<file path="src/rtl/gpio_arb_pkg.sv">
// ============================================================================
//  Module   : gpio_arb_pkg
//  Brief    : Shared types for the GPIO port arbiter (ops, FSM states, widths).
//  Revision : 1.0 - initial release
// ============================================================================
`default_nettype none

package gpio_arb_pkg;

    typedef enum logic [1:0] {
        OP_RD      = 2'b00,
        OP_WR_DATA = 2'b01,
        OP_WR_DIR  = 2'b10,
        OP_NOP     = 2'b11
    } gpio_op_e;

    typedef enum logic [1:0] {
        ST_IDLE = 2'b00,
        ST_EXEC = 2'b01,
        ST_WAIT = 2'b10,
        ST_RESP = 2'b11
    } arb_state_e;

    // Wide enough for RD_WAIT up to 15.
    localparam int CNT_W = 4;

endpackage

`default_nettype wire

</file>
<file path="src/rtl/gpio_rr_picker.sv">
// ============================================================================
//  Module   : gpio_rr_picker
//  Brief    : Combinational round-robin pick: first set request at or after ptr.
//  Revision : 1.0 - initial release
// ============================================================================
`default_nettype none

module gpio_rr_picker
    import gpio_arb_pkg::*;
#(
    parameter int NUM_REQ = 3,
    parameter int IDX_W   = $clog2(NUM_REQ)
) (
    input  logic [NUM_REQ-1:0] req_i,
    input  logic [IDX_W-1:0]   ptr_i,
    output logic               valid_o,
    output logic [IDX_W-1:0]   idx_o
);

    // Scan from the farthest offset down so the nearest requester wins last.
    always_comb begin
        logic [IDX_W:0] cand;
        valid_o = 1'b0;
        idx_o   = '0;
        cand    = '0;
        for (int k = NUM_REQ - 1; k >= 0; k--) begin
            cand = {1'b0, ptr_i} + (IDX_W + 1)'(k);
            if (cand >= (IDX_W + 1)'(NUM_REQ)) begin
                cand = cand - (IDX_W + 1)'(NUM_REQ);
            end
            if (req_i[cand[IDX_W-1:0]]) begin
                valid_o = 1'b1;
                idx_o   = cand[IDX_W-1:0];
            end
        end
    end

endmodule

`default_nettype wire

</file>
<file path="src/rtl/gpio_port_arbiter.sv">
// ============================================================================
//  Module   : gpio_port_arbiter
//  Brief    : Round-robin sharing of one GPIO core port with shadowed data/dir.
//  Revision : 1.0 - initial release
// ============================================================================
`default_nettype none

module gpio_port_arbiter
    import gpio_arb_pkg::*;
#(
    parameter int WIDTH_PORT = 8,
    parameter int NUM_REQ    = 3,
    parameter int RD_WAIT    = 3
) (
    input  logic                          clk_i,
    input  logic                          rst_i,
    input  logic [NUM_REQ-1:0]            req_i,
    input  logic [2*NUM_REQ-1:0]          op_i,
    input  logic [NUM_REQ*WIDTH_PORT-1:0] wdata_i,
    input  logic [NUM_REQ*WIDTH_PORT-1:0] wmask_i,
    output logic [NUM_REQ-1:0]            ack_o,
    output logic [WIDTH_PORT-1:0]         rdata_o,
    output logic                          busy_o,
    output logic                          gpio_we_o,
    output logic [WIDTH_PORT-1:0]         gpio_wdata_o,
    output logic [WIDTH_PORT-1:0]         gpio_dir_o,
    input  logic [WIDTH_PORT-1:0]         gpio_rdata_i
);

    localparam int IDX_W = $clog2(NUM_REQ);
    localparam logic [NUM_REQ-1:0] ONE_HOT0 = NUM_REQ'(1);

    logic [1:0]            op_arr    [NUM_REQ];
    logic [WIDTH_PORT-1:0] wdata_arr [NUM_REQ];
    logic [WIDTH_PORT-1:0] wmask_arr [NUM_REQ];

    for (genvar g = 0; g < NUM_REQ; g++) begin : g_split
        assign op_arr[g]    = op_i[2*g +: 2];
        assign wdata_arr[g] = wdata_i[WIDTH_PORT*g +: WIDTH_PORT];
        assign wmask_arr[g] = wmask_i[WIDTH_PORT*g +: WIDTH_PORT];
    end

    arb_state_e            state_q;
    gpio_op_e              op_q;
    logic [IDX_W-1:0]      ptr_q;
    logic [IDX_W-1:0]      ptr_d;
    logic [IDX_W-1:0]      idx_q;
    logic [WIDTH_PORT-1:0] d_q;
    logic [WIDTH_PORT-1:0] m_q;
    logic [WIDTH_PORT-1:0] shadow_data_q;
    logic [WIDTH_PORT-1:0] shadow_dir_q;
    logic [WIDTH_PORT-1:0] rdata_q;
    logic [CNT_W-1:0]      cnt_q;
    logic [NUM_REQ-1:0]    ack_q;
    logic                  busy_q;
    logic                  we_q;

    logic                  pick_valid;
    logic [IDX_W-1:0]      pick_idx;
    logic [NUM_REQ-1:0]    ack_d;

    gpio_rr_picker #(
        .NUM_REQ (NUM_REQ),
        .IDX_W   (IDX_W)
    ) u_picker (
        .req_i   (req_i),
        .ptr_i   (ptr_q),
        .valid_o (pick_valid),
        .idx_o   (pick_idx)
    );

    assign ptr_d = (pick_idx == IDX_W'(NUM_REQ - 1)) ? '0 : pick_idx + IDX_W'(1);
    assign ack_d = ONE_HOT0 << idx_q;

    always_ff @(posedge clk_i or posedge rst_i) begin
        if (rst_i) begin
            state_q       <= ST_IDLE;
            op_q          <= OP_NOP;
            ptr_q         <= '0;
            idx_q         <= '0;
            d_q           <= '0;
            m_q           <= '0;
            shadow_data_q <= '0;
            shadow_dir_q  <= '0;
            rdata_q       <= '0;
            cnt_q         <= '0;
            ack_q         <= '0;
            busy_q        <= 1'b0;
            we_q          <= 1'b0;
        end else begin
            ack_q <= '0;
            we_q  <= 1'b0;
            case (state_q)
                ST_IDLE: begin
                    if (pick_valid) begin
                        idx_q   <= pick_idx;
                        op_q    <= gpio_op_e'(op_arr[pick_idx]);
                        d_q     <= wdata_arr[pick_idx];
                        m_q     <= wmask_arr[pick_idx];
                        ptr_q   <= ptr_d;
                        busy_q  <= 1'b1;
                        state_q <= ST_EXEC;
                    end
                end
                ST_EXEC: begin
                    case (op_q)
                        OP_WR_DATA: begin
                            shadow_data_q <= (shadow_data_q & ~m_q) | (d_q & m_q);
                            we_q          <= 1'b1;
                            ack_q         <= ack_d;
                            state_q       <= ST_RESP;
                        end
                        OP_WR_DIR: begin
                            shadow_dir_q <= (shadow_dir_q & ~m_q) | (d_q & m_q);
                            ack_q        <= ack_d;
                            state_q      <= ST_RESP;
                        end
                        OP_RD: begin
                            cnt_q   <= CNT_W'(RD_WAIT - 1);
                            state_q <= ST_WAIT;
                        end
                        default: begin
                            ack_q   <= ack_d;
                            state_q <= ST_RESP;
                        end
                    endcase
                end
                ST_WAIT: begin
                    // Settle time lets the core's input synchronizer catch up.
                    if (cnt_q == '0) begin
                        rdata_q <= gpio_rdata_i;
                        ack_q   <= ack_d;
                        state_q <= ST_RESP;
                    end else begin
                        cnt_q <= cnt_q - CNT_W'(1);
                    end
                end
                ST_RESP: begin
                    busy_q  <= 1'b0;
                    state_q <= ST_IDLE;
                end
                default: state_q <= ST_IDLE;
            endcase
        end
    end

    assign ack_o        = ack_q;
    assign rdata_o      = rdata_q;
    assign busy_o       = busy_q;
    assign gpio_we_o    = we_q;
    assign gpio_wdata_o = shadow_data_q;
    assign gpio_dir_o   = shadow_dir_q;

endmodule

`default_nettype wire
</file>
<file path="config.mk">
export PLATFORM = asap7
export DESIGN_NAME = gpio_port_arbiter
export DESIGN_NICKNAME = d
export VERILOG_FILES = /design/src/rtl/gpio_arb_pkg.sv /design/src/rtl/gpio_rr_picker.sv /design/src/rtl/gpio_port_arbiter.sv
export SDC_FILE = /design/constraint.sdc
export NUM_CORES = 1
export LEC_CHECK = 0
export ABC_AREA = 0
export BUFFER_PORTS_ARGS = -buffer_cell BUFx2_ASAP7_75t_R
export CAP_MARGIN = 20
export CORE_MARGIN = 1
export CORE_UTILIZATION = 55
export CORNER = TC
export DETAILED_ROUTE_END_ITERATION = 8
export PLACE_DENSITY = 0.88
export SLEW_MARGIN = 20
export SYNTH_ARGS = -nofsm -noshare
export SYNTH_HDL_FRONTEND = slang
export SYNTH_SLANG_ARGS = --single-unit
</file>
<file path="constraint.sdc">
# times in ps, capacitances in fF
create_clock -name clk_i -period 277 [get_ports clk_i]
set_input_delay 27.7 -clock clk_i [delete_from_list [all_inputs] [get_ports clk_i]]
set_output_delay 27.7 -clock clk_i [all_outputs]
set_load 5 [all_outputs]
</file>
Word level (Yosys, flattened, before mapping)

Index checks and enable logic that the tools add are counted.

Register bits: 57
Bits of input ports: 67

$add $sub $neg: 7
Magnitude comparators: 7
Eq/ne operators: 10
Shift operators: 1
Mux-type cells: 39
Bitwise gates (word level): 7
Reductions and logical operators: 12

Operators by type and width:

| operator              | count |
|---|---|
| $bmux W8 S2           | 2 |
| $mux W8               | 4 |
| $and A8 B8 Y8         | 3 |
| $mux W2               | 11 |
| $or A8 B8 Y8          | 2 |
| $reduce_and A2 Y1     | 6 |
| $mux W1               | 10 |
| $lt A2 B3 Y1 const B  | 3 |
| $eq A2 B2 Y1 const B  | 4 |
| $mux W4               | 2 |
| $ne A2 B2 Y1 const B  | 4 |
| $not A8 Y8            | 1 |
| $pmux W2 S4           | 1 |
| $pmux W4 S2           | 1 |
| $bmux W1 S2           | 3 |
| $ge A3 B2 Y1 const B  | 2 |
| $mux W3               | 2 |
| $pmux W3 S2           | 1 |
| $sub A2 B2 Y2 const B | 3 |
| $bmux W2 S2           | 1 |
| $eq A2 B1 Y1 const B  | 2 |
| $logic_not A2 Y1      | 2 |
| $logic_not A4 Y1      | 1 |
| $reduce_bool A2 Y1    | 2 |
| 10 further kinds      | 10 |

Depth between registers and ports, before layout

Gate-level depths: netlist of run 1.

Word-level depth: 12
Depth in mapped cells: 6

Cells and area by module

From an unflattened synthesis of run 1, not the netlist that was laid out.

Cells, all modules: 319
Area, all modules: 44.921 µm²

By module, submodules not included:

| module            | instances | cells each | area each (µm²) |
|---|---|---|---|
| gpio_port_arbiter | 1         | 310        | 44.061 |
| gpio_rr_picker    | 1         | 9          | 0.860 |

Least setup slack after synthesis of run 1

No wires, ideal clock.

Path type: flip-flop to flip-flop
Start: register state_q[1]
End: register cnt_q[0]
Setup time: 27.9 ps
Data arrival time: 223.5 ps
Slack: 25.6 ps
Stages on the path, launching flop included: 6
Clock period less this slack: 251.4 ps
Cells stage by stage: DFFASRHQNx1 BUFx3 BUFx3 XNOR2x2 OR5x1 OAI21x1

Word-level cells in the longest chain between the ends: 3
Elaborated cells on any way between the ends: 7
Those cells by class: eq/ne: 4; mux: 1; reduce/logical: 2

Ends and longest elaborated chain:

| element                                                                    | line                     | source |
|---|---|---|
| start, declared                                                            | gpio_port_arbiter.sv:43  | `arb_state_e state_q;` |
| start signal, assigned                                                     | gpio_port_arbiter.sv:77  | `state_q <= ST_IDLE;` |
| start signal, assigned                                                     | gpio_port_arbiter.sv:102 | `state_q <= ST_EXEC;` |
| start signal, assigned                                                     | gpio_port_arbiter.sv:111 | `state_q <= ST_RESP;` |
| $eq A2 B1 Y1 / $eq A2 B2 Y1 (equally long branches)                        | gpio_port_arbiter.sv:93  | `case (state_q)` |
| $ne A2 B2 Y1 (no source line) / $reduce_bool A2 Y1 (equally long branches) | -                        |  |
| $reduce_and A3 Y1 (no source line)                                         | -                        |  |
| end signal, assigned                                                       | gpio_port_arbiter.sv:119 | `cnt_q <= CNT_W'(RD_WAIT - 1);` |
| end signal, assigned                                                       | gpio_port_arbiter.sv:135 | `cnt_q <= cnt_q - CNT_W'(1);` |
| end, declared                                                              | gpio_port_arbiter.sv:53  | `logic [CNT_W-1:0] cnt_q;` |

Several ways; a longest one is shown, not always the timed one.
A chain may end at the register's enable or synchronous reset.

Worst setup path after layout of run 1

Start: register ptr_q[0]
End: register d_q[1]

Word-level cells in the longest chain between the ends: 12
Elaborated cells on any way between the ends: 28
Those cells by class: add/sub: 5; order compare: 3; mux: 18; bitwise: 1; reduce/logical: 1

Ends and longest elaborated chain:

| element                                              | line                                       | source |
|---|---|---|
| start, declared                                      | gpio_port_arbiter.sv:45                    | `logic [IDX_W-1:0] ptr_q;` |
| start signal, assigned                               | gpio_port_arbiter.sv:100                   | `ptr_q <= ptr_d;` |
| $add A2 B2 Y3                                        | gpio_rr_picker.sv:27                       | `cand = {1'b0, ptr_i} + (IDX_W + 1)'(k);` |
| $ge A3 B2 Y1 / $sub A2 B2 Y2 (equally long branches) | gpio_rr_picker.sv:28, gpio_rr_picker.sv:29 |  |
| $mux W2                                              | gpio_rr_picker.sv:28                       | `if (cand >= (IDX_W + 1)'(NUM_REQ)) begin` |
| $bmux W1 S2                                          | gpio_rr_picker.sv:31                       | `if (req_i[cand[IDX_W-1:0]]) begin` |
| $mux W1 (implied by the code)                        | gpio_rr_picker.sv:31                       |  |
| $mux W2 (3 in a row)                                 | gpio_rr_picker.sv:31                       |  |
| $not A2 Y3 (implied by the code)                     | gpio_port_arbiter.sv:98                    | `d_q <= wdata_arr[pick_idx];` |
| $bmux W8 S2                                          | gpio_port_arbiter.sv:98                    |  |
| $mux W8 (implied by the code) (2 in a row)           | gpio_port_arbiter.sv:98                    |  |
| end signal, assigned                                 | gpio_port_arbiter.sv:98                    |  |
| end, declared                                        | gpio_port_arbiter.sv:48                    | `logic [WIDTH_PORT-1:0] d_q;` |

Several ways; a longest one is shown, not always the timed one. The select of a mux whose other input is x is not followed.

==> out/qor.txt, run 1 <==
Critical Path Start Type: flip-flop
Root Buffer Master: BUFx2
Post-Synthesis Cells: 402
power per cell area: 22400 nW/um^2
min-delay worst type: primary input to asynchronous set/reset pin
Util after Layout: 69.5%
clock latency on the worst-skew pair: 61 ps
Final Max Tran Viols: 0
routed len/inst: 1.96 um
ant diodes: 0
asr flop ratio synth: 100%
Total Power: 0.00143 W
Ports: 96
netlist area before placement: 52.5 sq um
Vias/cell: 7.18
final wirelength: 1220 um
Final period util: 97.4%
Most used DFF post-synth: DFFASRHQNx1
Max Cap Violations: 0
Syn. warnings: 1
share of cells above drive strength 1: 44.3%
Buffers on Ports: 95
#FFs+latches synth: 56
Area Growth Syn to Fin: 21.5%
die span in y: 11.8 um
CP Data Required Time: 333 ps
Total GRT Usage: 10.9%
status: finished, final reports clean
clock-pin slew on the worst setup and hold paths: 49 ps
top-count cell post-synth: DFFASRHQNx1
Initial Util: 57.2%
placer congestion estimate: 0.577
CTS Buf Count: 5
global-route wire length before repair: 1960 um
synth top area cells: DFFASRHQNx1 40%, OA21x2 9.5%, AND3x1 7.2%
overall die width: 11.8 um
DRT Pass-1 Iters: 4
Crit Path Class: flip-flop to flip-flop
largest area contributor in the netlist: DFFASRHQNx1
floorplan row count: 35
H-tree levels: 2
RSZ-0062 raised after global routing: no
DP HPWL: 935 um
Crit Path Max Fanout: 20
clk sinks: 56
Fin. Hold Viols: 0
Synth top area share: 40.4%
post-layout min period: 270 ps
Leakage: 46.7 nW
Longest Clk Path Bufs: 2
grt ovf: 0
arrival time worst endpoint: 326 ps
Slew headroom: 56.1%
Die Area: 139 sq um
fin nets: 617
setup_tns: 0 ps
worst-margin pin slew: 140 ps
vias in the first global route: 4245
# DRC: 0
Multi-input gate area: 26.0 sq um
largest net degree at the start of global routing: 30
VDD IR max: 7060 uV
Mapped Avg Cell Area: 0.131 sq um
sequential area share after synthesis: 40.4%
Post-DRT Antenna Nets: 0
Final Skew: 8.43 ps
CTS tree: done
Crit. End Element: flip-flop
postcts setup bufs: 0
fill count: 491
area of the core: 91.9 sq um
synth unique cells: 29
total number of vias: 4456
FMAX: 3.71 GHz
FF/Latch Area: 21.2 sq um
commonest cells in the netlist: 56 x DFFASRHQNx1, 51 x INVx1, 49 x OA21x2
drt first-iter violations: 93
final setup fails: 0
-- path summary, 6_finish.rpt --
path	to	slack, ps	depth (start not counted)	from
setup / recovery	d_q[1]$_DFFE_PP0P_	7	4	ptr_q[0]$_DFFE_PP0P_
hold / removal	gpio_wdata_o[7]$_DFFE_PP0P_	7	3	rst_i
setup reg to reg	d_q[1]$_DFFE_PP0P_	7	4	ptr_q[0]$_DFFE_PP0P_
hold reg to reg	idx_q[1]$_DFFE_PP0P_	63	1	idx_q[1]$_DFFE_PP0P_
max in group asynchronous	d_q[1]$_DFFE_PP0P_	176	4	rst_i
min in group clk_i	rdata_o[3]$_DFFE_PP0P_	11	4	gpio_rdata_i[3]
-- metrics by stage --
| step | setup slack [ps] | hold WS [ps] | instance area (sq um) | std cells |
|---|---|---|---|---|
| after detailed placement | 18.1 | 62.6 | 62.5 | 604 |
| after global routing | 1.28 | 8.93 | 63.8 | 621 |
| after global placement | 23.7 | 62.2 | 62.5 | 604 |
| after CTS | 8.38 | 8.06 | 63.8 | 621 |
| final | 7.18 | 7.45 | 63.8 | 621 |
| after floorplan | 25.6 | 53.0 | 54.9 | 457 |
-- registers in the layout (all words and copies together), names as in the netlist --
| signal | flops |
|---|---|
| busy_o | 1 |
| ptr_q | 1 |
| gpio_we_o | 1 |
| m_q | 8 |
| op_q | 2 |
| idx_q | 2 |
| gpio_wdata_o | 8 |
| cnt_q | 4 |
| gpio_dir_o | 8 |
| state_q | 2 |
| d_q | 8 |
| rdata_o | 8 |
| ack_o | 3 |
-- report_power, final --
part / leakage (nW) / internal [W] / switching (W)
clock network: 0.793 / 0.0000388 / 0.0000744
registers: 9.59 / 0.000390 / 0.0000966
logic: 36.3 / 0.000368 / 0.000464
-- critical path, cell delays in order, from the launching register on --
cell and delay [ps]:
DFFASRHQNx1 77, INVx1 21, OR3x1 74, AND5x1 50
OR4x1 38
-- what timing repair did --
action	CTS	global route
hold buffers	9	0
setup endpoints to repair	0	2
hold endpoints to repair	33	0
resized for setup	0	1
-- placed cells by master (no fill, tap or decap), types with 2 or more instances in the layout --
cell type / n
INVx1: 50
BUFx2: 110
BUFx3: 14
DFFASRHQNx1: 56
NOR2x1: 9
TIEHIx1: 56
OR2x2: 9
BUFx6f: 2
INVx2: 3
OA21x2: 49
AND5x1: 18
OA211x2: 20
AOI21x1: 2
AND4x1: 2
OR3x2: 2
OAI21x1: 18
OR3x1: 18
AND3x1: 43
AO21x1: 5
AND2x2: 29
OR4x1: 26
-- routing by layer --
| layer | global-route usage, % | wire [um] | up-vias |
|---|---|---|---|
| M7 | 0 | 1 | - |
| M6 | 0 | 0 | 2 |
| M5 | 4.27 | 85 | 2 |
| M4 | 3.51 | 171 | 94 |
| M3 | 22.4 | 607 | 383 |
| M2 | 23.1 | 355 | 2323 |
| M1 | - | - | 1652 |
-- layout make-up --
class                      instances  area share, %
inverter                          53           3.70
clock buffer                       7           1.00
multi-input combinational        258           40.6
tie                               56           3.84
sequential                        56           33.2
timing repair buffer             120           14.2
clock inverter                     1          0.114
tap                               70           3.20
-- cells by family (layout without fill, tap and decap cells) --
group	after synthesis	in the layout	share of synthesized area, %
other	1	56	0.0833
DFF	56	56	40.4
AOI/OAI and AO/OA	96	96	19.7
xor gates and xnor gates	1	1	0.305
buffers and inverters	87	181	10.1
and+or+nand+nor	161	161	29.3
No activity file was read; power rests on OpenSTA's default activity.
==> run 2, diff against run 1 <==
--- a/config.mk
+++ b/config.mk
@@ -12,6 +12,7 @@
 export CORE_UTILIZATION = 55
 export CORNER = TC
 export DETAILED_ROUTE_END_ITERATION = 8
+export GPL_TIMING_DRIVEN = 0
 export PLACE_DENSITY = 0.88
 export SLEW_MARGIN = 20
 export SYNTH_ARGS = -nofsm -noshare
==> run 2 against run 1 <==
Core utilization is 2.3 points higher; count of clock-buffer cells in the layout down 1; flip-flop and latch count did not move; worst hold slack got worse by 3.6 ps; largest power group unchanged; largest cell class unchanged; die area stayed put; sequential power is essentially flat; highest routed layer is now M5; final cell count up 3.4%.
==> out/qor.txt, run 2 (synthesis gave the netlist of run 1 again) <==
critical path's slowest cell: DFFASRHQNx1
total number of vias: 4461 (+0.11%)
wire length on M4: 159 um (-7.0%)
Crit Path Max Fanout: 10 (-50%)
DR WL M3: 609 um (+0.33%)
min-delay worst type: primary input to asynchronous set/reset pin
H-tree levels: 2 (unchanged)
Die Area: 139 sq um (unchanged)
Leakage: 49.5 nW (+5.9%)
RSZ-0062 raised after global routing: no
VDD IR max: 7940 uV (+12%)
power per cell area: 22300 nW/um^2 (-0.37%)
clock-pin slew on the worst setup and hold paths: 56 ps (+7 ps)
slowest cell delay on critical path: 79 ps (+2 ps)
highest metal used: M5
Crit Path Class: flip-flop to flip-flop
routed len/inst: 1.90 um (-3.4%)
Initial Util: 57.2% (unchanged)
Ports: 96 (unchanged)
Final Skew: 8.40 ps (-0.0353 ps)
ant diodes: 0 (unchanged)
largest net degree at the start of global routing: 26 (-13%)
Longest Clk Path Bufs: 2 (unchanged)
DRT Pass-1 Iters: 4 (unchanged)
Crit. End Element: flip-flop
Total GRT Usage: 11.0% (+0.099 points)
CP Data Required Time: 326 ps (-7 ps)
worst-margin pin slew: 77.5 ps (-62.9 ps)
fin cells: 642 (+3.4%)
Vias/cell: 6.95 (-3.2%)
global-route wire length before repair: 1960 um (+0.15%)
postcts setup bufs: 0 (unchanged)
CP cell instances: BUFx3, BUFx3, XNOR2x2, OR5x1, OAI21x1
switching share of power: 44.1% (-0.25 points)
final setup fails: 0 (unchanged)
Root Buffer Master: BUFx2
area of the core: 91.9 sq um (unchanged)
Post-DRT Antenna Nets: 0 (unchanged)
vias in the first global route: 4256 (+0.26%)
drt first-iter violations: 100 (+7.5%)
Buffers on Ports: 95 (unchanged)
Comb power frac: 58.8% (+0.7 points)
Flop pwr share: 32.9% (-1.1 points)
share of cells above drive strength 1: 46.2% (+1.9 points)
hold buffer count at cts: 10 (+1)
commonest non-fill, non-tap cell in the layout: BUFx2
CTS tree: done
floorplan row count: 35 (unchanged)
most used cell, CP: BUFx3
die span in y: 11.8 um (unchanged)
cts repair resizes: 0 (unchanged)
post-layout min period: 268 ps (-1.58 ps)
status: finished, final reports clean
FMAX: 3.73 GHz (+0.59%)
Max Cap Violations: 0 (unchanged)
grt ovf: 0 (unchanged)
arrival time worst endpoint: 318 ps (-8 ps)
Slew headroom: 75.8% (+20 points)
Clk pwr share: 8.3% (+0.4 points)
Sw Pwr: 0.000650 W (+2.3%)
Cell Int Power: 0.000823 W (+3.4%)
commonest non-fill, non-tap cells in the layout: 126 x BUFx2, 56 x DFFASRHQNx1, 56 x TIEHIx1
clock latency on the worst-skew pair: 63 ps (+2 ps)
final wirelength: 1220 um (-0.16%)
Critical Path Start Type: flip-flop
hold slack: 3.84 ps (-3.61 ps)
DP HPWL: 974 um (+4.2%)
placer congestion estimate: 0.629 (+9.0%)
# DRC: 0 (unchanged)
Final period util: 96.8% (-0.57 points)
Area Growth Syn to Fin: 25.6%
Fin. Hold Viols: 0 (unchanged)
Placed Cells: 624 (+3.3%)
Final Max Tran Viols: 0 (unchanged)
wl on M2: 366 um (+3.1%)
fin nets: 638 (+3.4%)
CTS Buf Count: 5 (unchanged)
overall die width: 11.8 um (unchanged)
clk sinks: 56 (unchanged)
## run 2: stage by stage
step / total power, W / worst slack, ps / setup TNS (ps) / cell area (sq um) / util, %
floorplan: 0.00119 / 25.6 / 0 / 54.9 / -
global placement: 0.00133 / -36.8 / -73.5 / 63.9 / 69.6
detailed placement: 0.00135 / 12.5 / 0 / 64.4 / 70.2
CTS: 0.00147 / 9.38 / 0 / 66.0 / 71.8
global route: 0.00152 / 2.81 / 0 / 66.0 / 71.8
finish: 0.00147 / 8.76 / 0 / 66.0 / 71.8
## run 2: final cells by class
| class | instances | area (sq um) |
|---|---|---|
| Sequential cell | 56 | 21.2 |
| Tap cell | 70 | 2.04 |
| Buffer | 34 | 2.97 |
| Clock buffer | 6 | 0.569 |
| Tie cell | 56 | 2.45 |
| Fill cell | 489 | 25.9 |
| Inverter | 53 | 2.36 |
| Clock inverter | 2 | 0.219 |
| Multi-Input combinational cell | 258 | 25.9 |
| Timing Repair Buffer | 107 | 8.18 |
## run 2: power groups by stage
stage	logic (W)	registers, W	clock network (W)
after floorplan	0.000709	0.000482	0
after global placement	0.000843	0.000492	0
after detailed placement	0.000858	0.000496	0
after CTS	0.000862	0.000486	0.000121
after global routing	0.000903	0.000495	0.000127
final	0.000866	0.000485	0.000122
## run 2: final timing paths
kind / slack (ps) / end / start / cells past startpoint
setup / recovery: 9 / cnt_q[0]$_DFFE_PP0P_ / state_q[1]$_DFFE_PP0P_ / 5
hold / removal: 4 / gpio_dir_o[6]$_DFFE_PP0P_ / rst_i / 4
setup reg to reg: 9 / cnt_q[0]$_DFFE_PP0P_ / state_q[1]$_DFFE_PP0P_ / 5
hold reg to reg: 65 / cnt_q[2]$_DFFE_PP0P_ / cnt_q[2]$_DFFE_PP0P_ / 1
max in group asynchronous: 161 / op_q[1]$_DFFE_PP1P_ / rst_i / 6
min in group clk_i: 7 / rdata_o[1]$_DFFE_PP0P_ / gpio_rdata_i[1] / 4
## run 2: layer usage
metal / vias to the layer above / track usage, %
M7: - / 0
M5: 0 / 4.48
M6: 0 / 0
M2: 2331 / 22.7
M1: 1694 / -
M4: 87 / 2.98
M3: 349 / 23.3
## run 2: worst max-delay path, delay by kind of cell (launching register included)
kind | cells | cell delay [ps]
XOR/XNOR | 1 | 46
AND/OR/NAND/NOR | 1 | 52
buffers and inverters | 2 | 65
flip-flops | 1 | 79
AO/OA/AOI/OAI | 1 | 10
==> run 3, diff against run 2 <==
--- a/config.mk
+++ b/config.mk
@@ -13,7 +13,9 @@
 export CORNER = TC
 export DETAILED_ROUTE_END_ITERATION = 8
 export GPL_TIMING_DRIVEN = 0
+export MAX_ROUTING_LAYER = M5
 export PLACE_DENSITY = 0.88
+export SETUP_SLACK_MARGIN = 30.0
 export SLEW_MARGIN = 20
 export SYNTH_ARGS = -nofsm -noshare
 export SYNTH_HDL_FRONTEND = slang
==> run 3 against run 2 <==
Via count shrank 1.1%; power increased by 0.87%; clock power is 9% lower; worst hold slack worse by 1.5 ps; routed wire length is 1.8% lower; first-iteration DRC count fell by 43%; final cell count rose by 1.4%; global-route usage increased by 3.1 points; flip-flop and latch count did not move; critical endpoint is now cnt_q[1]$_DFFE_PP0P_.
==> out/qor.txt, run 3 (synthesis gave the netlist of run 1 again) <==
status: finished, final reports clean
ant diodes: 0 (unchanged)
area of the core: 91.9 sq um (unchanged)
largest net degree at the start of global routing: 26 (unchanged)
floorplan row count: 35 (unchanged)
min-delay worst type: primary input to asynchronous set/reset pin
Crit Path Class: flip-flop to flip-flop
DP HPWL: 957 um (-1.8%)
share of cells above drive strength 1: 47.5% (+1.4 points)
routed len/inst: 1.84 um (-3.2%)
R2R depth: 5 (unchanged)
clk sinks: 56 (unchanged)
Crit Path Max Fanout: 10 (unchanged)
worst-margin pin slew: 67.6 ps (-9.82 ps)
Leakage: 51.4 nW (+3.8%)
Final Max Tran Viols: 0 (unchanged)
vias in the first global route: 4063 (-4.5%)
# DRC: 0 (unchanged)
grt ovf: 0 (unchanged)
drt first-iter violations: 57 (-43%)
final setup fails: 0 (unchanged)
FF-to-FF setup slack: 31 ps (+22 ps)
DRT Pass-1 Iters: 4 (unchanged)
Critical Path Start Type: flip-flop
CTS Buf Count: 5 (unchanged)
Die Area: 139 sq um (unchanged)
CP bufs+invs: 2 (unchanged)
RSZ-0062 raised after global routing: yes
clock-pin slew on the worst setup and hold paths: 53 ps (-3 ps)
clock latency on the worst-skew pair: 60 ps (-4 ps)
final wirelength: 1200 um (-1.8%)
wl on M2: 386 um (+5.5%)
Max Cap Violations: 0 (unchanged)
fill count: 460 (-5.9%)
Final Skew: 7.70 ps (-0.700 ps)
reg2reg start: state_q[1]$_DFFE_PP0P_
Fin. Hold Viols: 0 (unchanged)
post-layout min period: 246 ps (-22.4 ps)
Longest Clk Path Bufs: 2 (unchanged)
CP cell instances: INVx1, AND4x1, BUFx3, NOR3x2, OA211x2
global-route wire length before repair: 1940 um (-1.1%)
Initial Util: 57.2% (unchanged)
Root Buffer Master: BUFx2
Final period util: 88.8% (-8.1 points)
placer congestion estimate: 0.663 (+5.4%)
total number of vias: 4413 (-1.1%)
VDD IR max: 7730 uV (-2.7%)
H-tree levels: 2 (unchanged)
Vias/cell: 6.78 (-2.4%)
die span in y: 11.8 um (unchanged)
Area Growth Syn to Fin: 27.5%
slowest cell delay on critical path: 81 ps (+2 ps)
FMAX: 4.07 GHz (+9.1%)
commonest non-fill, non-tap cells in the layout: 125 x BUFx2, 56 x DFFASRHQNx1, 56 x TIEHIx1
critical path's slowest cell: DFFASRHQNx1
setup_tns: 0 ps (unchanged)
CP Data Required Time: 334 ps (+7 ps)
placed inst area: 64.5 sq um (+0.14%)
commonest non-fill, non-tap cell in the layout: BUFx2
highest metal used: M5
Crit. End Element: flip-flop
Total GRT Usage: 14.0% (+3.1 points)
power per cell area: 22200 nW/um^2 (-0.69%)
Buffers on Ports: 95 (unchanged)
CTS tree: done
arrival time worst endpoint: 302 ps (-15 ps)
Util after Layout: 72.9% (+1.1 points)
fin nets: 647 (+1.4%)
Ports: 96 (unchanged)
wire length on M4: 162 um (+1.9%)
Final Cell Area: 67.0 sq um (+1.6%)
Slew headroom: 78.9% (+3.1 points)
Post-DRT Antenna Nets: 0 (unchanged)
delay-heaviest family, CP: flip-flops
DR WL M3: 578 um (-5.1%)
overall die width: 11.8 um (unchanged)
Critical R2R Capture: cnt_q[1]$_DFFE_PP0P_
## run 3: timing repair
| action | in CTS | in global routing |
|---|---|---|
| setup buffers | 6 | 3 |
| hold buffers | 10 | 0 |
| resized for setup | 5 | 4 |
| hold endpoints to repair | 23 | 0 |
| endpoints found under the setup margin | 30 | 14 |
| pin swaps | 2 | 2 |
## run 3: tightest hold or removal path, cell delays in order
cell,delay (ps)
BUFx2,15
BUFx2,17
BUFx2,18
INVx2,27
## run 3: stage by stage
step | hold WS (ps) | cells | worst slack, ps | total power (W)
global route | 1.58 | 651 | 28.3 | 0.00154
CTS | 2.73 | 648 | 28.5 | 0.00148
finish | 2.37 | 651 | 31.1 | 0.00149
global placement | 64.7 | 622 | -35.6 | 0.00134
floorplan | 53.0 | 457 | 31.9 | 0.00119
detailed placement | 44.5 | 624 | 22.6 | 0.00135
## run 3: worst max path at each step
stage	from	end	slack, ps	cells past startpoint
4_1_cts	state_q[1]$_DFFE_PP0P_	cnt_q[0]$_DFFE_PP0P_	28	5
6_report	state_q[1]$_DFFE_PP0P_	cnt_q[1]$_DFFE_PP0P_	31	5
2_1_floorplan	state_q[1]$_DFFE_PP0P_	cnt_q[0]$_DFFE_PP0P_	32	5
3_5_place_dp	state_q[1]$_DFFE_PP0P_	cnt_q[0]$_DFFE_PP0P_	23	5
5_1_grt	cnt_q[1]$_DFFE_PP0P_	cnt_q[0]$_DFFE_PP0P_	28	5
3_3_place_gp	rst_i	op_q[0]$_DFFE_PP1P_	-36	2
## run 3: area by class of cell
class                           instances  area (sq um)  share of cell area, %
Timing Repair Buffer                  116          9.03                   13.5
Clock inverter                          2         0.175                  0.261
Inverter                               53          2.36                   3.53
Sequential cell                        56          21.2                   31.7
Clock buffer                            6         0.539                  0.805
Multi-Input combinational cell        258          26.0                   38.8
Tie cell                               56          2.45                   3.66
Buffer                                 34          3.19                   4.77
Tap cell                               70          2.04                   3.05
## run 3: power by group
| part | total, W | switching (W) | internal [W] |
|---|---|---|---|
| combinational | 0.000898 | 0.000482 | 0.000416 |
| sequential | 0.000477 | 0.0000880 | 0.000390 |
| clock | 0.000111 | 0.0000758 | 0.0000348 |
| total | 0.00149 | 0.000645 | 0.000841 |
## run 3: layer usage
metal	track usage (%)	vias to the layer above
M5	3.72	0
M2	24.4	2263
M7	-	-
M3	22.1	358
M1	-	1713
M6	-	0
M4	2.37	79
